`src/rtl/z80_call_cond_seq.sv`:
```
// Execute-phase sequencer for CALL cc,nn (and CALL nn): reads the 16-bit target
// operand, evaluates the condition and, when taken, pushes the return address high byte first.
module z80_call_cond_seq #(
  parameter bit          ALLOW_UNCOND = 1'b1,
  parameter logic [15:0] RET_OFFSET   = 16'h0003
) (
  input  logic        clk,
  input  logic        reset,
  input  logic        start,
  input  logic [7:0]  opcode,
  input  logic [7:0]  reg_f,
  input  logic [15:0] ip_in,
  input  logic [15:0] sp_in,
  output logic        mem_req,
  output logic        mem_wr,
  output logic [15:0] mem_addr,
  output logic [7:0]  mem_wdata,
  output logic [2:0]  mem_tcycles,
  input  logic        mem_ack,
  input  logic [7:0]  mem_rdata,
  output logic        busy,
  output logic        done,
  output logic        taken,
  output logic [15:0] ip_out,
  output logic [15:0] sp_out,
  output logic        err
);

  typedef enum logic [2:0] {IDLE, RD_LO, RD_HI, WR_HI, WR_LO, FIN} state_t;

  localparam logic [2:0] T3 = 3'd3;
  localparam logic [2:0] T4 = 3'd4;

  state_t      state_reg;
  logic        met_reg;
  logic [15:0] ip_reg;
  logic [15:0] sp_reg;
  logic [7:0]  wlo_reg;
  logic [7:0]  whi_reg;

  logic        is_cc;
  logic        is_uncond;
  logic        opcode_ok;
  logic        flag;
  logic        cond_met;
  logic [15:0] ret_addr;

  // cond pairs share a flag; the low bit of cond selects the polarity tested
  always_comb begin
    is_cc     = (opcode & 8'hC7) == 8'hC4;
    is_uncond = ALLOW_UNCOND && (opcode == 8'hCD);
    opcode_ok = is_cc || is_uncond;
    case (opcode[5:4])
      2'd0:    flag = reg_f[6];
      2'd1:    flag = reg_f[0];
      2'd2:    flag = reg_f[2];
      default: flag = reg_f[7];
    endcase
    cond_met = is_uncond || (flag == opcode[3]);
  end

  assign ret_addr = ip_reg + RET_OFFSET;

  always_ff @(posedge clk) begin
    if (reset) begin
      state_reg   <= IDLE;
      met_reg     <= 1'b0;
      ip_reg      <= 16'h0000;
      sp_reg      <= 16'h0000;
      wlo_reg     <= 8'h00;
      whi_reg     <= 8'h00;
      mem_req     <= 1'b0;
      mem_wr      <= 1'b0;
      mem_addr    <= 16'h0000;
      mem_wdata   <= 8'h00;
      mem_tcycles <= 3'd0;
      busy        <= 1'b0;
      done        <= 1'b0;
      taken       <= 1'b0;
      ip_out      <= 16'h0000;
      sp_out      <= 16'h0000;
      err         <= 1'b0;
    end else begin
      done <= 1'b0;
      err  <= 1'b0;
      case (state_reg)
        IDLE: begin
          if (start) begin
            if (opcode_ok) begin
              met_reg   <= cond_met;
              ip_reg    <= ip_in;
              sp_reg    <= sp_in;
              busy      <= 1'b1;
              state_reg <= RD_LO;
            end else begin
              err <= 1'b1;
            end
          end
        end

        // Each bus state spends its entry cycle with mem_req low, then holds
        // the request until the ack edge completes the transfer.
        RD_LO: begin
          if (!mem_req) begin
            mem_req     <= 1'b1;
            mem_wr      <= 1'b0;
            mem_addr    <= ip_reg + 16'd1;
            mem_tcycles <= T3;
          end else if (mem_ack) begin
            mem_req   <= 1'b0;
            wlo_reg   <= mem_rdata;
            state_reg <= RD_HI;
          end
        end

        RD_HI: begin
          if (!mem_req) begin
            mem_req     <= 1'b1;
            mem_wr      <= 1'b0;
            mem_addr    <= ip_reg + 16'd2;
            mem_tcycles <= met_reg ? T4 : T3;
          end else if (mem_ack) begin
            mem_req <= 1'b0;
            whi_reg <= mem_rdata;
            if (met_reg) begin
              state_reg <= WR_HI;
            end else begin
              taken     <= 1'b0;
              ip_out    <= ret_addr;
              sp_out    <= sp_reg;
              done      <= 1'b1;
              state_reg <= FIN;
            end
          end
        end

        WR_HI: begin
          if (!mem_req) begin
            mem_req     <= 1'b1;
            mem_wr      <= 1'b1;
            mem_addr    <= sp_reg - 16'd1;
            mem_wdata   <= ret_addr[15:8];
            mem_tcycles <= T3;
          end else if (mem_ack) begin
            mem_req   <= 1'b0;
            state_reg <= WR_LO;
          end
        end

        WR_LO: begin
          if (!mem_req) begin
            mem_req     <= 1'b1;
            mem_wr      <= 1'b1;
            mem_addr    <= sp_reg - 16'd2;
            mem_wdata   <= ret_addr[7:0];
            mem_tcycles <= T3;
          end else if (mem_ack) begin
            mem_req   <= 1'b0;
            mem_wr    <= 1'b0;
            taken     <= 1'b1;
            ip_out    <= {whi_reg, wlo_reg};
            sp_out    <= sp_reg - 16'd2;
            done      <= 1'b1;
            state_reg <= FIN;
          end
        end

        FIN: begin
          busy      <= 1'b0;
          state_reg <= IDLE;
        end

        default: begin
          mem_req   <= 1'b0;
          busy      <= 1'b0;
          state_reg <= IDLE;
        end
      endcase
    end
  end

endmodule

```
`config.mk`:
```
export PLATFORM = ihp-sg13g2
export DESIGN_NAME = z80_call_cond_seq
export DESIGN_NICKNAME = d
export VERILOG_FILES = /design/src/rtl/z80_call_cond_seq.sv
export SDC_FILE = /design/constraint.sdc
export NUM_CORES = 1
export LEC_CHECK = 0
export BUFFER_PORTS_ARGS = -buffer_cell sg13g2_buf_2
export CORE_MARGIN = 22
export CORE_UTILIZATION = 55
export DETAILED_ROUTE_END_ITERATION = 10
export HOLD_SLACK_MARGIN = 0.02
export PLACE_DENSITY = 0.78
export SLEW_MARGIN = 30
export SYNTH_ARGS = -nofsm -noshare
export SYNTH_HDL_FRONTEND = slang
export SYNTH_SLANG_ARGS = --single-unit
```
`constraint.sdc`:
```
create_clock -name clk -period 1.7 [get_ports clk]
set_clock_uncertainty 0.15 [all_clocks]
set_input_delay 0 -clock clk [delete_from_list [all_inputs] [get_ports clk]]
set_output_delay 0 -clock clk [all_outputs]
set_load 0.01 [all_outputs]
```
== Word level (Yosys, flattened, before mapping) ==
Cells that the tools add are included.
Cells by class
  $add $sub $neg: 5
  eq/ne operators: 28
  div/mod/pow operators: 0
  magnitude comparators: 0
  reduce and logical (&&, ||, !) cells: 24
  shifts and indexed selects: 0
  multiplexer cells: 61
  bitwise operators: 3
  multiply operators: 0
Operators with widths (number)
  16-bit 2-to-1 mux: 14
  16-bit one-hot mux with 2 select lines: 2
  16-bit one-hot mux with 4 select lines: 1
  3-bit 2-to-1 mux: 14
  2-bit inequality test (second input constant): 17
  16-bit by 2-bit adder with 16-bit output (second input constant): 2
  1-bit 2-to-1 mux: 19
  3-bit AND reduction: 6
  16-bit by 1-bit adder with 16-bit output (second input constant): 1
  8-bit 2-to-1 mux: 2
  8-bit one-hot mux with 2 select lines: 1
  16-bit by 1-bit subtractor with 16-bit output (second input constant): 1
  16-bit by 2-bit subtractor with 16-bit output (second input constant): 1
  3-bit one-hot mux with 5 select lines: 1
  10-bit AND reduction: 1
  8-bit == test (second input constant): 1
  1-bit one-hot mux with 2 select lines: 4
  3-bit by 2-bit == test with 1-bit output (second input constant): 2
  3-bit == test (second input constant): 2
  1-bit one-hot mux with 3 select lines: 2
  3-bit one-hot mux with 2 select lines: 1
  6-bit AND reduction: 1
  2-bit nonzero test: 3
  3-bit OR reduction: 2
  16 further kinds: 20
Word-level totals
  memories kept: 0
  input port bits: 60
  output and inout port bits: 65
  bits in latches: 0
  memory bits (read-only): 0
  register bits after elaboration: 117
  word-level logic and storage cells: 138
  bits in writable memories: 0

== Depth between registers and ports, before layout ==
  depth in word-level cells: 5
  mapped depth: 9

== Worst setup path before layout ==
Ideal clock, no wire load.
  path type: register to register
  start: register ip_reg[4]
  end: register mem_addr[15]
  data required time: 1423 ps
  setup slack: 296 ps
  cell stages (with the launch flop): 9
  arrival: 1127 ps
  setup time: 127 ps
  path through: dfrbpq_1 > buf_8 > nand4_1 > buf_4 > nor4_2 > nand4_1 > xnor2_1 > a221oi_1 > a21oi_1
On the way
  word-level cells in the longest chain between the ends: 3
  elaborated cells between the ends (all ways): 5
  those cells by class: add/sub: 2; mux: 3
RTL lines
  start: declaration: RTL line 36  | logic [15:0] ip_reg;
  start signal: assignment: RTL line 91  | ip_reg <= ip_in;
  16-bit by 2-bit adder with 16-bit output or 16-bit by 1-bit adder with 16-bit output (tied branches): RTL line 120, 107
  16-bit 2-to-1 mux (on tied branches): RTL line 117, 104
  16-bit one-hot mux with 4 select lines (*): RTL line 86  | case (state_reg)
  end signal: assignment: RTL line 107  | mem_addr <= ip_reg + 16'd1;
  end signal: assignment: RTL line 120  | mem_addr <= ip_reg + 16'd2;
  end signal: assignment: RTL line 141  | mem_addr <= sp_reg - 16'd1;
  end: declaration: RTL line 16  | output logic [15:0] mem_addr,
Every way passes the cells marked *; elsewhere a longest branch is shown, timed or not. The select of a mux whose other input is x is not followed.
A chain may end at the register's enable or synchronous reset.

== Worst setup path in the final report ==
  start: input opcode[6]
  end: register sp_reg[5]
On the way
  word-level cells in the longest chain between the ends: 3
  elaborated cells between the ends (all ways): 4
  those cells by class: eq/ne: 2; reduce/logical: 2
RTL lines
  start: declaration: RTL line 10  | input logic [7:0] opcode,
  8-bit == test or 5-bit == test (tied branches): RTL line 51, 50
  1-bit logical OR (*): RTL line 52  | opcode_ok = is_cc || is_uncond;
  3-bit AND reduction (no line) (*)
  end signal: assignment: RTL line 92  | sp_reg <= sp_in;
  end: declaration: RTL line 37  | logic [15:0] sp_reg;
Every way passes the cells marked *; elsewhere a longest branch is shown, timed or not.

==> results_dict.tcl <==
set metrics [dict create \
    min-delay-path-class "input pin to flop" \
    cts.sinks 116 \
    worstPathArrival_ps 1700 \
    clockPowerShare 0.494 \
    core_area_um2 22080 \
    die_width_um 194.3 \
    drv_fanout 1 \
    dp_cells 1093 \
    fin_crit_sh 0.9459 \
    p_per_area_nw_per_um2 473.4 \
    grtUsageTotal 0.1055 \
    clkTransAtPathRegs_ps 30 \
    gp_congestion 0.5104 \
    cp_slowest_cell "dlygate4sd3_1" \
    violations "max-fanout violations" \
    fmax_mhz 621.9 \
    area_delta_synth_final_pct 35.61 \
    synth_seq_cells 116 \
    cp_max_fo 7 \
    yosysUniqueCellTypes 35 \
    outcome "finished, violations left" \
    diodes 0 \
    fin_tns_setup_ps 0 \
    grt_pass1_vias 6808 \
    routedWlPerCell_um 24.42 \
    grt_max_degree 17 \
    io_pins 125 \
    yosysTopAreaCell "dfrbpq_1" \
    drc_errors 0 \
    finalNetCount 1263 \
    wl_um 29630 \
    clock_path_buffers 3 \
    holdPathStages 4 \
    layout_common_cells "nand2_1 (151), buf_2 (134), a21oi_1 (123), dfrbpq_1 (116), tiehi (116)" \
    worst-path-buf-inv 5 \
    combPwrFrac 0.038 \
    critPathTopFamily "buffers and inverters" \
    mostFrequentLayoutCell "nand2_1" \
    crit_path_end_kind "flop" \
    ant_nets 0 \
    cp.depth 10 \
    dieArea_um2 37740 \
    pwr-share-seq 0.468 \
    min_period_ps 1608 \
    crit_chain "dlygate4sd3_1 -> buf_2 -> nand4_1 -> dlygate4sd3_1 -> nor3_2 -> buf_1 -> nand2_2 -> buf_1 -> nand2_1 -> a21oi_1" \
    cts_max_level 5 \
    ff2ff_path_depth 7 \
    row_count 39 \
    report.final.slew_viol_count 0 \
    synthTopCellsByArea "dfrbpq_1 (46%), a21oi_1 (9.0%), nand2_1 (8.8%)" \
    drtIter0Drc 407 \
    drv_cap 0 \
    gr-total-overflow 0 \
    n_fill_cell 960 \
    cts_tree "built" \
    grt_pass1_wl_um 45370 \
    crit_type "input pin to flop" \
    leakagePower_nw 451.6 \
    initial_utilization 0.5626 \
    hold_viol 0 \
    synthCells 836 \
    io_buffers 120 \
    worst_pin_slew_ps 351.1 \
    numCtsBuffers 49 \
    required_ps 1790 \
    slew-limit-headroom 0.8600 \
    synth_top_flop_cell "dfrbpq_1" \
    critPathMaxStageDelay_ps 460 \
    avgSynthCellArea_um2 14.86 \
    ir_worst_vdd_uv 8066 \
    viasPerCell 5.651 \
    worstSetupStartpointType "input pin" \
    fp.dieH_um 194.3 \
    swShare 0.1619 \
    vias 6855 \
    setup_violations 0 \
    seq_area_frac_synth 0.4575 \
    fin_hold_ws_ps 33.96 \
    clock_latency_ps 360 \
    ys_warn_count 1 \
    yosysTopAreaCellShare 0.4575 \
    switchingPower_mw 1.291 \
    cts-root-buf "buf_8" \
    grt_antenna_before_repair 0 \
    synth_area_um2 12420 \
    drt-pass1-iter-count 5 \
    fin_cells 1213 \
    tap_cells 0 \
    p_int_mw 6.683 \
    place_hpwl_um 22610 \
    drive_gt1_frac 0.1682 \
]
[cells by family (layout without fill, tap and decap cells)]
kind of cell	Yosys count	count (layout)	share of synthesized area
buf+inv	102	364	0.07917
xor+xnor	40	40	0.04675
other cells	1	116	0.0005843
flops	116	116	0.4575
mux	3	3	0.005989
simple gates	333	333	0.2254
compound gates	241	241	0.1846
[worst paths after layout]
| path | from | endpoint | slack [ps] |
|---|---|---|---|
| worst max-delay path | opcode[6] | sp_reg[5]$_SDFFE_PP0P_ | 90 |
| worst min-delay path | ip_in[12] | ip_reg[12]$_SDFFE_PP0P_ | 30 |
| worst min register to register | sp_out[0]$_SDFFE_PP0P_ | sp_out[0]$_SDFFE_PP0P_ | 140 |
| worst max register to register | state_reg[1]$_SDFFE_PP0P_ | mem_addr[6]$_SDFFE_PP0P_ | 110 |
[synthesized netlist by cell type, types with 3 or more instances]
cell and instances:
nand3_1 14, inv_1 20, buf_4 11, dfrbpq_1 116
nor3_1 29, nor3_2 4, or3_1 5, nand2b_1 8
xor2_1 13, nand4_1 9, nor2b_1 6, or2_1 6
buf_2 29, nand3b_1 4, buf_8 9, and2_1 9
a22oi_1 17, a21oi_1 123, a221oi_1 12, buf_1 33
xnor2_1 27, nor2_1 65, nor2_2 4, a21o_1 3
nor4_1 8, nor4_2 3, nand2_1 151, o21ai_1 86
[final cells by class]
| type | count | area, um2 | area share |
|---|---|---|---|
| multi-input combinational | 617 | 5750 | 0.3413 |
| sequential | 116 | 5683 | 0.3374 |
| clock buffer | 49 | 1504 | 0.08929 |
| clock inverter | 12 | 65.32 | 0.003878 |
| tie | 116 | 841.9 | 0.04998 |
| timing repair buffer | 283 | 2892 | 0.1717 |
| inverter | 20 | 108.9 | 0.006463 |
[power by group through the flow]
stage               sequential, mW  clock, mW  combinational (mW)
detailed placement            3.76          0               0.212
global route                  3.73       4.10               0.326
global placement              3.76          0               0.209
finish                        3.73       3.94               0.300
CTS                           3.73       3.95               0.289
floorplan                     3.76          0               0.127
[timing repair]
item                                   4_1_cts  5_1_grt
setup buffers                                0        4
endpoints found under the hold margin       77        1
setup endpoints to repair                    0       30
gates resized for setup                      0        4
hold buffers                                54        1
[per-stage QoR]
stage          setup slack [ps]  total power [mW]  utilization  area [um2]
3_3_place_gp              163.8             3.971       0.6494       14340
5_1_grt                 -0.2043             8.160       0.7630       16840
6_report                  91.92             7.974       0.7630       16840
2_1_floorplan             296.4             3.888            -       13260
3_5_place_dp              127.0             3.975       0.6494       14340
4_1_cts                   29.15             7.973       0.7604       16790
[per-layer routing]
layer / track usage / vias to the layer above / routed length, um
Metal5: 0 / - / 0
Metal4: 0.002776 / 0 / 1255
Metal3: 0.1757 / 261 / 13970
Metal2: 0.2522 / 3012 / 14400
Metal1: - / 3582 / -
[tightest hold or removal path: cells and delay by family]
kind | cells | cell delay, ps
AND/OR/NAND/NOR | 1 | 30
AO/OA/AOI/OAI | 1 | 50
buffers and inverters | 2 | 430
No activity file was read; power rests on OpenSTA's default activity.
